$ cat src/rtl/instr_fetch_unit.sv
// Fetch stage: owns the PC, runs a req/ack handshake with variable-latency imem, strobes the fetched word to IR.
// Latency: fetch_en->imem_req 1 cycle, ack->instr_valid 1 cycle; imem_req held until ack or timeout.
module instr_fetch_unit #(
    parameter int unsigned         ADDR_W   = 16,
    parameter int unsigned         INSTR_W  = 16,
    parameter logic [ADDR_W-1:0]   RESET_PC = 16'h0000,
    parameter int unsigned         PC_STEP  = 1,
    parameter int unsigned         TIMEOUT  = 15
) (
    input  logic               clk,
    input  logic               rst,
    input  logic               fetch_en,
    input  logic               redirect,
    input  logic [ADDR_W-1:0]  redirect_pc,
    output logic               imem_req,
    output logic [ADDR_W-1:0]  imem_addr,
    input  logic               imem_ack,
    input  logic [INSTR_W-1:0] imem_rdata,
    output logic [INSTR_W-1:0] ir_out,
    output logic [ADDR_W-1:0]  pc_out,
    output logic [ADDR_W-1:0]  pc_next,
    output logic               instr_valid,
    output logic               busy,
    output logic               fetch_err
);

    localparam int unsigned CNT_W = $clog2(TIMEOUT + 1);
    localparam logic [CNT_W-1:0] CNT_LAST = CNT_W'(TIMEOUT - 1);
    localparam logic [CNT_W-1:0] CNT_MAX  = CNT_W'(TIMEOUT);

    typedef enum logic {IDLE, WAIT} state_t;

    state_t             state_q, state_d;
    logic [ADDR_W-1:0]  pc_q, pc_d;
    logic [ADDR_W-1:0]  addr_q, addr_d;
    logic [INSTR_W-1:0] ir_q, ir_d;
    logic [ADDR_W-1:0]  pcout_q, pcout_d;
    logic               valid_q, valid_d;
    logic               err_q, err_d;
    logic               drop_q, drop_d;
    logic [CNT_W-1:0]   cnt_q, cnt_d;

    always_comb begin
        state_d = state_q;
        pc_d    = pc_q;
        ir_d    = ir_q;
        pcout_d = pcout_q;
        valid_d = 1'b0;
        err_d   = err_q;
        drop_d  = drop_q;
        cnt_d   = cnt_q;
        case (state_q)
            IDLE: begin
                if (redirect) pc_d = redirect_pc;
                if (fetch_en) begin
                    state_d = WAIT;
                    err_d   = 1'b0;
                    drop_d  = 1'b0;
                    cnt_d   = '0;
                end
            end
            WAIT: begin
                if (redirect) pc_d = redirect_pc;
                if (imem_ack) begin
                    // A redirect in the ack cycle kills the response just like an earlier one.
                    if (!drop_q && !redirect) begin
                        ir_d    = imem_rdata;
                        pcout_d = addr_q;
                        pc_d    = addr_q + ADDR_W'(PC_STEP);
                        valid_d = 1'b1;
                    end
                    drop_d  = 1'b0;
                    state_d = IDLE;
                end else begin
                    if (redirect) drop_d = 1'b1;
                    if (cnt_q >= CNT_LAST) begin
                        err_d   = 1'b1;
                        drop_d  = 1'b0;
                        state_d = IDLE;
                    end
                    if (cnt_q != CNT_MAX) cnt_d = cnt_q + 1'b1;
                end
            end
            default: state_d = IDLE;
        endcase
        // Address is frozen only while a request stays outstanding; otherwise it follows the PC.
        addr_d = (state_q == WAIT && state_d == WAIT) ? addr_q : pc_d;
    end

    always_ff @(posedge clk or posedge rst) begin
        if (rst) begin
            state_q <= IDLE;
            pc_q    <= RESET_PC;
            addr_q  <= RESET_PC;
            ir_q    <= '0;
            pcout_q <= RESET_PC;
            valid_q <= 1'b0;
            err_q   <= 1'b0;
            drop_q  <= 1'b0;
            cnt_q   <= '0;
        end else begin
            state_q <= state_d;
            pc_q    <= pc_d;
            addr_q  <= addr_d;
            ir_q    <= ir_d;
            pcout_q <= pcout_d;
            valid_q <= valid_d;
            err_q   <= err_d;
            drop_q  <= drop_d;
            cnt_q   <= cnt_d;
        end
    end

    assign imem_req    = (state_q == WAIT);
    assign busy        = (state_q == WAIT);
    assign imem_addr   = addr_q;
    assign ir_out      = ir_q;
    assign pc_out      = pcout_q;
    assign pc_next     = pc_q;
    assign instr_valid = valid_q;
    assign fetch_err   = err_q;

endmodule

$ cat config.mk
export PLATFORM = asap7
export DESIGN_NAME = instr_fetch_unit
export DESIGN_NICKNAME = d
export VERILOG_FILES = /design/src/rtl/instr_fetch_unit.sv
export SDC_FILE = /design/constraint.sdc
export NUM_CORES = 1
export LEC_CHECK = 0
export ABC_AREA = 1
export BUFFER_PORTS_ARGS = -buffer_cell BUFx2_ASAP7_75t_R
export CAP_MARGIN = 30
export CORE_MARGIN = 2.5
export CORE_UTILIZATION = 55
export CORNER = TC
export CTS_BUF_LIST = BUFx16f_ASAP7_75t_R
export CTS_CLUSTER_SIZE = 40
export DETAILED_ROUTE_END_ITERATION = 6
export PLACE_DENSITY = 0.78
export SLEW_MARGIN = 20
export SYNTH_ARGS = -nofsm -noshare
export SYNTH_HDL_FRONTEND = slang
export SYNTH_SLANG_ARGS = --single-unit
$ cat constraint.sdc
# times in ps, capacitances in fF
create_clock -name clk -period 760 [get_ports clk]
set_clock_uncertainty 20 [all_clocks]
set_input_delay 38 -clock clk [delete_from_list [all_inputs] [get_ports clk]]
set_output_delay 38 -clock clk [all_outputs]
set_load 10 [all_outputs]
* After elaboration in Yosys (flattened, before gate mapping) *
Cells that the tools add are included.

storage, ports and cells
  memory bits (read-only) = 0
  memory bits (writable) = 0
  input bits = 37
  memories = 0
  logic and storage cells = 50
  register bits = 72
  bits in latches = 0
  output and inout port bits = 68

operators by class
  multiplexer cells = 23
  reductions and logical operators = 8
  divide/modulo/power cells = 0
  multipliers = 0
  bitwise logic cells = 1
  shift operators = 0
  equal/unequal tests = 6
  add/sub/neg operators = 2
  $lt $le $gt $ge = 1

operator list
  cell                   number
  $mux 16                3
  $pmux 16 s2            1
  $add 16x1->16 const B  1
  $mux 1                 12
  $mux 4                 3
  $reduce_and 3->1       3
  $pmux 4 s2             1
  $pmux 1 s2             3
  $add 4x1->4 const B    1
  $ge 4x4->1 const B     1
  $ne 2x1->1 const B     2
  $ne 2x2->1 const B     2
  $ne 4x3->1 const B     1
  $ne 4x4->1 const B     1
  $logic_and 1x1->1      2
  $logic_not 1->1        2
  $reduce_and 2->1       1
  $not 1->1              1

* Longest topological paths before layout *
Gate-level depths: netlist (run 1).

  depth in word-level cells = 5
  mapped depth = 9
  mapped depth without buffers = 8

* Worst setup path before layout (run 1) *
OpenSTA, ideal clock, no wires.

  path kind = register -> register
  start point = register addr_q[10], in the netlist imem_addr[10]
  end point = register addr_q[11], in the netlist imem_addr[11]
  cell stages (with the launch flop) = 8
  required time = 711.8 ps
  path slack = 469.2 ps
  setup time = 28.2 ps
  period minus slack after synthesis = 290.8 ps
  path buffers = 0
  arrival time = 242.7 ps
  path through = DFFASRHQNx1 -> INVx1 -> NAND3x1 -> INVx1 -> AND2x2 -> OAI21x1 -> OAI21x1 -> OAI21x1

on the way
  cells in the longest elaborated chain, start to end = 4

ends and longest elaborated chain
  element                 RTL line  source
  from (decl)             35        logic [ADDR_W-1:0] addr_q, addr_d;
  from (signal assigned)  104       addr_q <= addr_d;
  $add 16x1->16           69        pc_d = addr_q + ADDR_W'(PC_STEP);
  $mux 16                 66        if (!drop_q && !redirect) begin
  $mux 16                 64        if (imem_ack) begin
  $pmux 16 s2             52        case (state_q)

Every way passes these cells.
A chain may end at the register's enable or synchronous reset.

* Worst setup path after layout (run 1) *
  start point = input redirect
  end point = register addr_q[15], in the netlist imem_addr[15]

on the way
  cells in the longest elaborated chain, start to end = 5
  elaborated cells on any way between the ends = 6
  classes of those cells = mux (4); reduce/logical (2)

ends and longest elaborated chain
  element            RTL line  source
  from (decl)        13        input logic redirect,
  $logic_not 1->1    66
  $logic_and 1x1->1  66
  $mux 16            66
  $mux 16            64
  $pmux 16 s2 *      52

Every way passes the cells marked *; elsewhere a longest branch is shown, timed or not.

==> flow_metrics.py, run 1 <==
metrics = {
    "critical_path": {
        "path_cells": "BUFx2 > NOR2x2 > NAND2x2 > NOR2x1 > NAND3x1 > NAND3x1 > AOI21x1",
        "critPathSlowestCell": "NAND2x2",
        "cp_common_cell": "NAND3x1",
        "required_ps": 760,
        "reg2regPathDepth": 7,
        "critPathMaxStageDelay_ps": 126,
        "cp-end-kind": "flop",
        "criticalPathCategory": "in -> reg",
        "start_kind": "input pin",
        "arrival_ps": 453,
        "cp_max_fo": 47,
    },
    "cts": {
        "cts_setup_buffers": 0,
        "ctsHoldBuffers": 1,
        "clk_latency_ps": 47,
        "cts_max_level": 3,
        "cts.clk_slew.worst_paths_ps": 11,
        "cts_resized": 0,
        "cts_buffers": 9,
        "cts_root_buf": "BUFx16f",
        "clock_path_buffers": 2,
        "cts.sinks": 72,
        "cts_tree": "done",
    },
    "timing": {
        "hold_violations": 0,
        "min_period_ps": 453,
        "max_slew_margin_pct": 24.7,
        "max_freq_mhz": 2210,
        "final.setup.tns_ps": 0,
        "maxSlewViolCount": 0,
        "rsz0062_at_grt": "no",
        "period_share_pct": 59.6,
        "setup_viol": 0,
        "setup_ws_ps": 307,
        "tightest_slew_ps": 241,
        "worst_hold_slack_ps": 2.75,
    },
    "routing": {
        "vias": 4085,
        "drc": 0,
        "drt_wl_total_um": 1260,
        "wl_per_cell_um": 1.88,
        "antenna_left": 0,
        "drt-initial-drc-count": 128,
        "route.m4.wl_um": 149,
        "wl_m3_um": 584,
        "m2_length_um": 411,
        "firstDrtPassIters": 3,
        "vias_per_cell": 6.12,
    },
    "finish": {
        "layout_common_cells": "105 x BUFx2, 85 x INVx1, 72 x DFFASRHQNx1, 72 x TIEHIx1, 53 x AO21x1",
        "synthToLayoutAreaGrowth_pct": 27.4,
        "n_antenna_cell": 0,
        "stdcell_area_um2": 71.7,
        "fillerInstances": 507,
        "drive_above_1_share_pct": 29.1,
        "layout_commonest_cell": "BUFx2",
        "nNetsFinal": 627,
    },
    "die": {
        "initial_utilization_pct": 57.6,
        "rows": 36,
        "io_pins": 105,
        "die_w_um": 15.1,
        "coreArea_um2": 97.6,
        "die_area_um2": 228,
        "dieHeight_um": 15.1,
    },
    "grt": {
        "grt_pass1_vias": 3874,
        "grtUsageTotal_pct": 6.63,
        "grt_pass1_wl_um": 1950,
        "overflow": 0,
        "grt_max_degree": 48,
    },
    "synth": {
        "postSynthAreaPerCell_um2": 0.135,
        "synthTopCellsByArea": "DFFASRHQNx1 49%, AO21x1 8.2%, INVx1 6.7%, NOR2x1 6.4%, NAND2x1 5.0%",
        "ys_warn_count": 1,
        "yosysSeqAreaShare_pct": 48.5,
        "syn_area_um2": 56.3,
        "yosysTopAreaCellShare_pct": 48.5,
        "syn-instance-count": 418,
        "ys_types": 29,
        "ys_ff_latch": 72,
        "yosysTopAreaCell": "DFFASRHQNx1",
    },
    "placed_design": {
        "routabilityCongestion": 0.545,
        "placed_area_um2": 68.0,
        "port-buffer-count": 104,
        "dp_hpwl_um": 982,
        "place_ws_ps": 278,
    },
    "worst_hold_path": {
        "min_path_cells": 3,
        "hp-class": "in -> reg",
    },
    "power_and_ir_drop": {
        "powerDensity_mw_per_mm2": 7490,
        "p_leak_nw": 48.3,
        "ir_drop_mv": 3.08,
        "total_power_mw": 0.537,
    },
    "job": {
        "max_cap_violations": 0,
    },
    "outcome": {
        "status": "finished, final reports clean",
    },
}
-- synthesized netlist by cell type --
library cell  instances
DFFASRHQNx1          72
NAND3x1               5
NAND2x1              32
AND3x1               21
AO21x1               53
AO221x1               1
AOI21x1              13
AND4x1                2
AO32x1                1
XOR2x2                4
AND2x2               20
INVx1                86
OR2x2                 3
NOR2x1               41
OAI21x1              20
BUFx2                10
NAND2x2               2
AO21x2                4
OA21x2                5
BUFx3                 5
AOI22x1               1
INVx2                 3
OAI22x1               1
NOR2x2                4
BUFx6f                3
BUFx12f               1
TIEHIx1               1
OA211x2               2
OR3x1                 2
-- critical path, delay by kind of cell --
kind            cells  cell delay, ps
buf+inv             1              72
compound gates      1              13
simple gates        5             297
-- area by class of cell --
cell class	instances	area, um2	area share [%]
sequential	72	27.3	38.1
multi-input combinational	237	23.1	32.3
timing repair buffer	109	8.47	11.8
inverter	89	3.95	5.51
tie	72	3.15	4.39
clock buffer	9	2.89	4.03
tap	72	2.10	2.93
clock inverter	7	0.685	0.956
-- stage by stage --
step | instances | util, %
after floorplan | 489 | -
after global placement | 648 | 69.0
after detailed placement | 650 | 69.7
after CTS | 667 | 73.4
after global routing | 667 | 73.4
final | 667 | 73.4
-- layer usage --
layer | track usage (%) | share of wire (%) | vias to the layer above
M6 | 0 | 0 | 0
M3 | 13.1 | 47 | 283
M2 | 12.7 | 33 | 2160
M5 | 3.55 | 8.7 | 2
M7 | 0 | 0 | -
M1 | - | - | 1561
M4 | 3.16 | 12 | 79
-- logic make-up (layout without fill, tap and decap cells) --
group / count (synthesis) / in the layout / synth area share [%]
flip-flops: 72 / 72 / 48.5
AND/OR/NAND/NOR: 132 / 132 / 21.8
other: 1 / 72 / 0.0777
XOR/XNOR: 4 / 4 / 1.14
buffers and inverters: 108 / 214 / 10.3
AO/OA/AOI/OAI: 101 / 101 / 18.1
-- sequential cells by signal (all words and copies together) (netlist names) --
register,flops
cnt_q,4
imem_addr,16
fetch_err,1
drop_q,1
pc_out,16
instr_valid,1
pc_next,16
ir_out,16
busy,1
-- final timing paths --
| path | startpoint | endpoint | slack [ps] |
|---|---|---|---|
| hold / removal | fetch_en | cnt_q[3] | 3 |
| min in group asynchronous | rst | ir_out[8] | 15 |
| max in group asynchronous | rst | imem_addr[12] | 643 |
| setup reg to reg | busy | cnt_q[1] | 337 |
| hold reg to reg | pc_out[6] | pc_out[6] | 37 |
| setup / recovery | redirect | imem_addr[15] | 307 |
-- where the power goes --
| group | switching [mW] | leakage (nW) | internal, mW |
|---|---|---|---|
| combinational | 0.173 | 30.6 | 0.0643 |
| clock | 0.0558 | 5.45 | 0.0865 |
| sequential | 0.0192 | 12.2 | 0.138 |
(Power assumes the default switching activity.)
==> run 2: changes to the inputs <==
==> constraint.sdc (replaced) <==
# times in ps, capacitances in fF
create_clock -name clk -period 470 [get_ports clk]
set_clock_uncertainty 20 [all_clocks]
set_input_delay 23.5 -clock clk [delete_from_list [all_inputs] [get_ports clk]]
set_output_delay 23.5 -clock clk [all_outputs]
set_load 10 [all_outputs]
==> flow_metrics.py, run 2 (synthesized netlist as in run 1, its figures left out) <==
metrics = {
    "critical_path": {
        "critPathSlowestCell": "INVx1",
        "critPathMaxStageDelay_ps": 64,
        "cp_num_buf_inv": 4,
        "r2r_end": "imem_addr[14]",
        "cp_max_fo": 14,
        "timing.rr.start": "cnt_q[1]",
        "arrival_ps": 361,
        "crit_family": "buffers and inverters",
        "start_kind": "flop",
        "required_ps": 475,
        "criticalPathCategory": "reg -> reg",
        "r2r_slack_ps": 114,
        "reg2regPathDepth": 8,
        "cp-end-kind": "flop",
        "path_cells": "INVx1 > AND3x1 > NOR2x1 > BUFx3 > INVx1 > BUFx3 > OAI21x1 > NAND2x1",
    },
    "routing": {
        "wl_m3_um": 639,
        "wl_per_cell_um": 1.91,
        "antenna_left": 0,
        "m2_length_um": 437,
        "vias": 4188,
        "route.m4.wl_um": 158,
        "vias_per_cell": 6.06,
        "drc": 0,
        "firstDrtPassIters": 3,
        "drt-initial-drc-count": 122,
        "drt_wl_total_um": 1320,
    },
    "die": {
        "rows": 36,
        "initial_utilization_pct": 57.6,
        "coreArea_um2": 97.6,
        "die_w_um": 15.1,
        "dieHeight_um": 15.1,
        "die_area_um2": 228,
        "io_pins": 105,
    },
    "timing": {
        "max_freq_mhz": 2810,
        "tightest_slew_ps": 127,
        "setup_ws_ps": 114,
        "setup_viol": 0,
        "min_period_ps": 356,
        "max_slew_margin_pct": 60.5,
        "maxSlewViolCount": 0,
        "hold_violations": 0,
        "rsz0062_at_grt": "no",
        "final.setup.tns_ps": 0,
        "period_share_pct": 75.6,
    },
    "power_and_ir_drop": {
        "powerDensity_mw_per_mm2": 11700,
        "switching_share_pct": 45.8,
        "switching_power_mw": 0.394,
        "ir_drop_mv": 4.85,
        "combPwrFrac_pct": 45.2,
        "p_int_mw": 0.465,
        "p_seq_share_pct": 29.6,
        "p_clk_share_pct": 25.2,
        "p_leak_nw": 49.8,
    },
    "grt": {
        "grtUsageTotal_pct": 6.96,
        "grt_pass1_wl_um": 2030,
        "grt_pass1_vias": 3910,
        "grt_max_degree": 61,
        "overflow": 0,
    },
    "worst_hold_path": {
        "min_path_cells": 3,
        "hp-class": "in -> reg",
        "hold_end": "pc_next[1]",
        "min_from": "redirect_pc[1]",
    },
    "placed_design": {
        "dp_hpwl_um": 998,
        "port-buffer-count": 104,
        "routabilityCongestion": 0.535,
        "place_ws_ps": 114,
    },
    "cts": {
        "cts_setup_buffers": 0,
        "cts_root_buf": "BUFx16f",
        "cts_tree": "done",
        "clock_path_buffers": 2,
        "cts.sinks": 72,
        "cts_buffers": 9,
        "clk_latency_ps": 47,
        "cts.clk_slew.worst_paths_ps": 11,
        "cts_max_level": 3,
    },
    "finish": {
        "n_antenna_cell": 0,
        "fillerInstances": 515,
        "layout_commonest_cell": "BUFx2",
        "layout_common_cells": "126 x BUFx2, 85 x INVx1, 72 x DFFASRHQNx1, 72 x TIEHIx1, 53 x AO21x1",
        "drive_above_1_share_pct": 31.8,
        "nNetsFinal": 651,
        "synthToLayoutAreaGrowth_pct": 30.2,
    },
    "outcome": {
        "status": "finished, final reports clean",
    },
    "job": {
        "max_cap_violations": 0,
    },
}
-- run 2: worst max-delay path by stage --
stage,slack [ps],cells after the start,to,from
2_1_floorplan,179,7,imem_addr[11],imem_addr[10]
3_3_place_gp,119,8,imem_addr[10],busy
3_5_place_dp,114,8,imem_addr[10],cnt_q[1]
4_1_cts,113,8,imem_addr[14],cnt_q[1]
5_1_grt,97,8,imem_addr[14],busy
6_report,114,8,imem_addr[14],cnt_q[1]
-- run 2: stage by stage --
stage	hold slack, ps	utilization (%)	total power, mW	cells	area [um2]
6_report	3.22	75.0	0.859	691	73.2
5_1_grt	2.92	75.0	0.885	691	73.2
3_3_place_gp	36.8	69.3	0.640	651	67.7
3_5_place_dp	25.6	69.9	0.645	653	68.3
4_1_cts	1.78	75.0	0.864	691	73.2
2_1_floorplan	18.6	-	0.565	489	59.4
-- run 2: layout make-up --
class                      instances  area (um2)  area share (%)
clock buffer                       9        2.89            3.94
clock inverter                     7       0.481           0.657
tie                               72        3.15            4.30
tap                               72        2.10            2.87
inverter                          89        3.95            5.39
timing repair buffer             133        10.3            14.0
multi-input combinational        237        23.1            31.6
sequential                        72        27.3            37.3
-- run 2: repair_timing --
action | CTS | global route
resized for setup | 0 | 0
hold buffers | 22 | 0
endpoints found under the hold margin | 37 | 0
-- run 2: worst register-to-register path: stages, from the launching register on --
cell	delay (ps)
DFFASRHQNx1	56
INVx1	26
AND3x1	39
NOR2x1	14
BUFx3	31
INVx1	65
BUFx3	51
OAI21x1	19
NAND2x1	13
-- run 2: power groups by stage --
stage                     clock network [mW]  logic [mW]  registers, mW
final                                  0.217       0.389          0.254
after global routing                   0.224       0.404          0.257
after CTS                              0.218       0.392          0.255
after detailed placement                   0       0.387          0.257
after global placement                     0       0.384          0.256
after floorplan                            0       0.313          0.252
-- run 2: layer usage --
layer  track usage (%)  up-vias  part of all wire [%]
M5                3.01        2                   6.5
M6                   0        0                     0
M4                3.30       77                    12
M1                   -     1609                     -
M7                   0        -                     0
M3                14.0      271                    48
M2                13.8     2229                    33
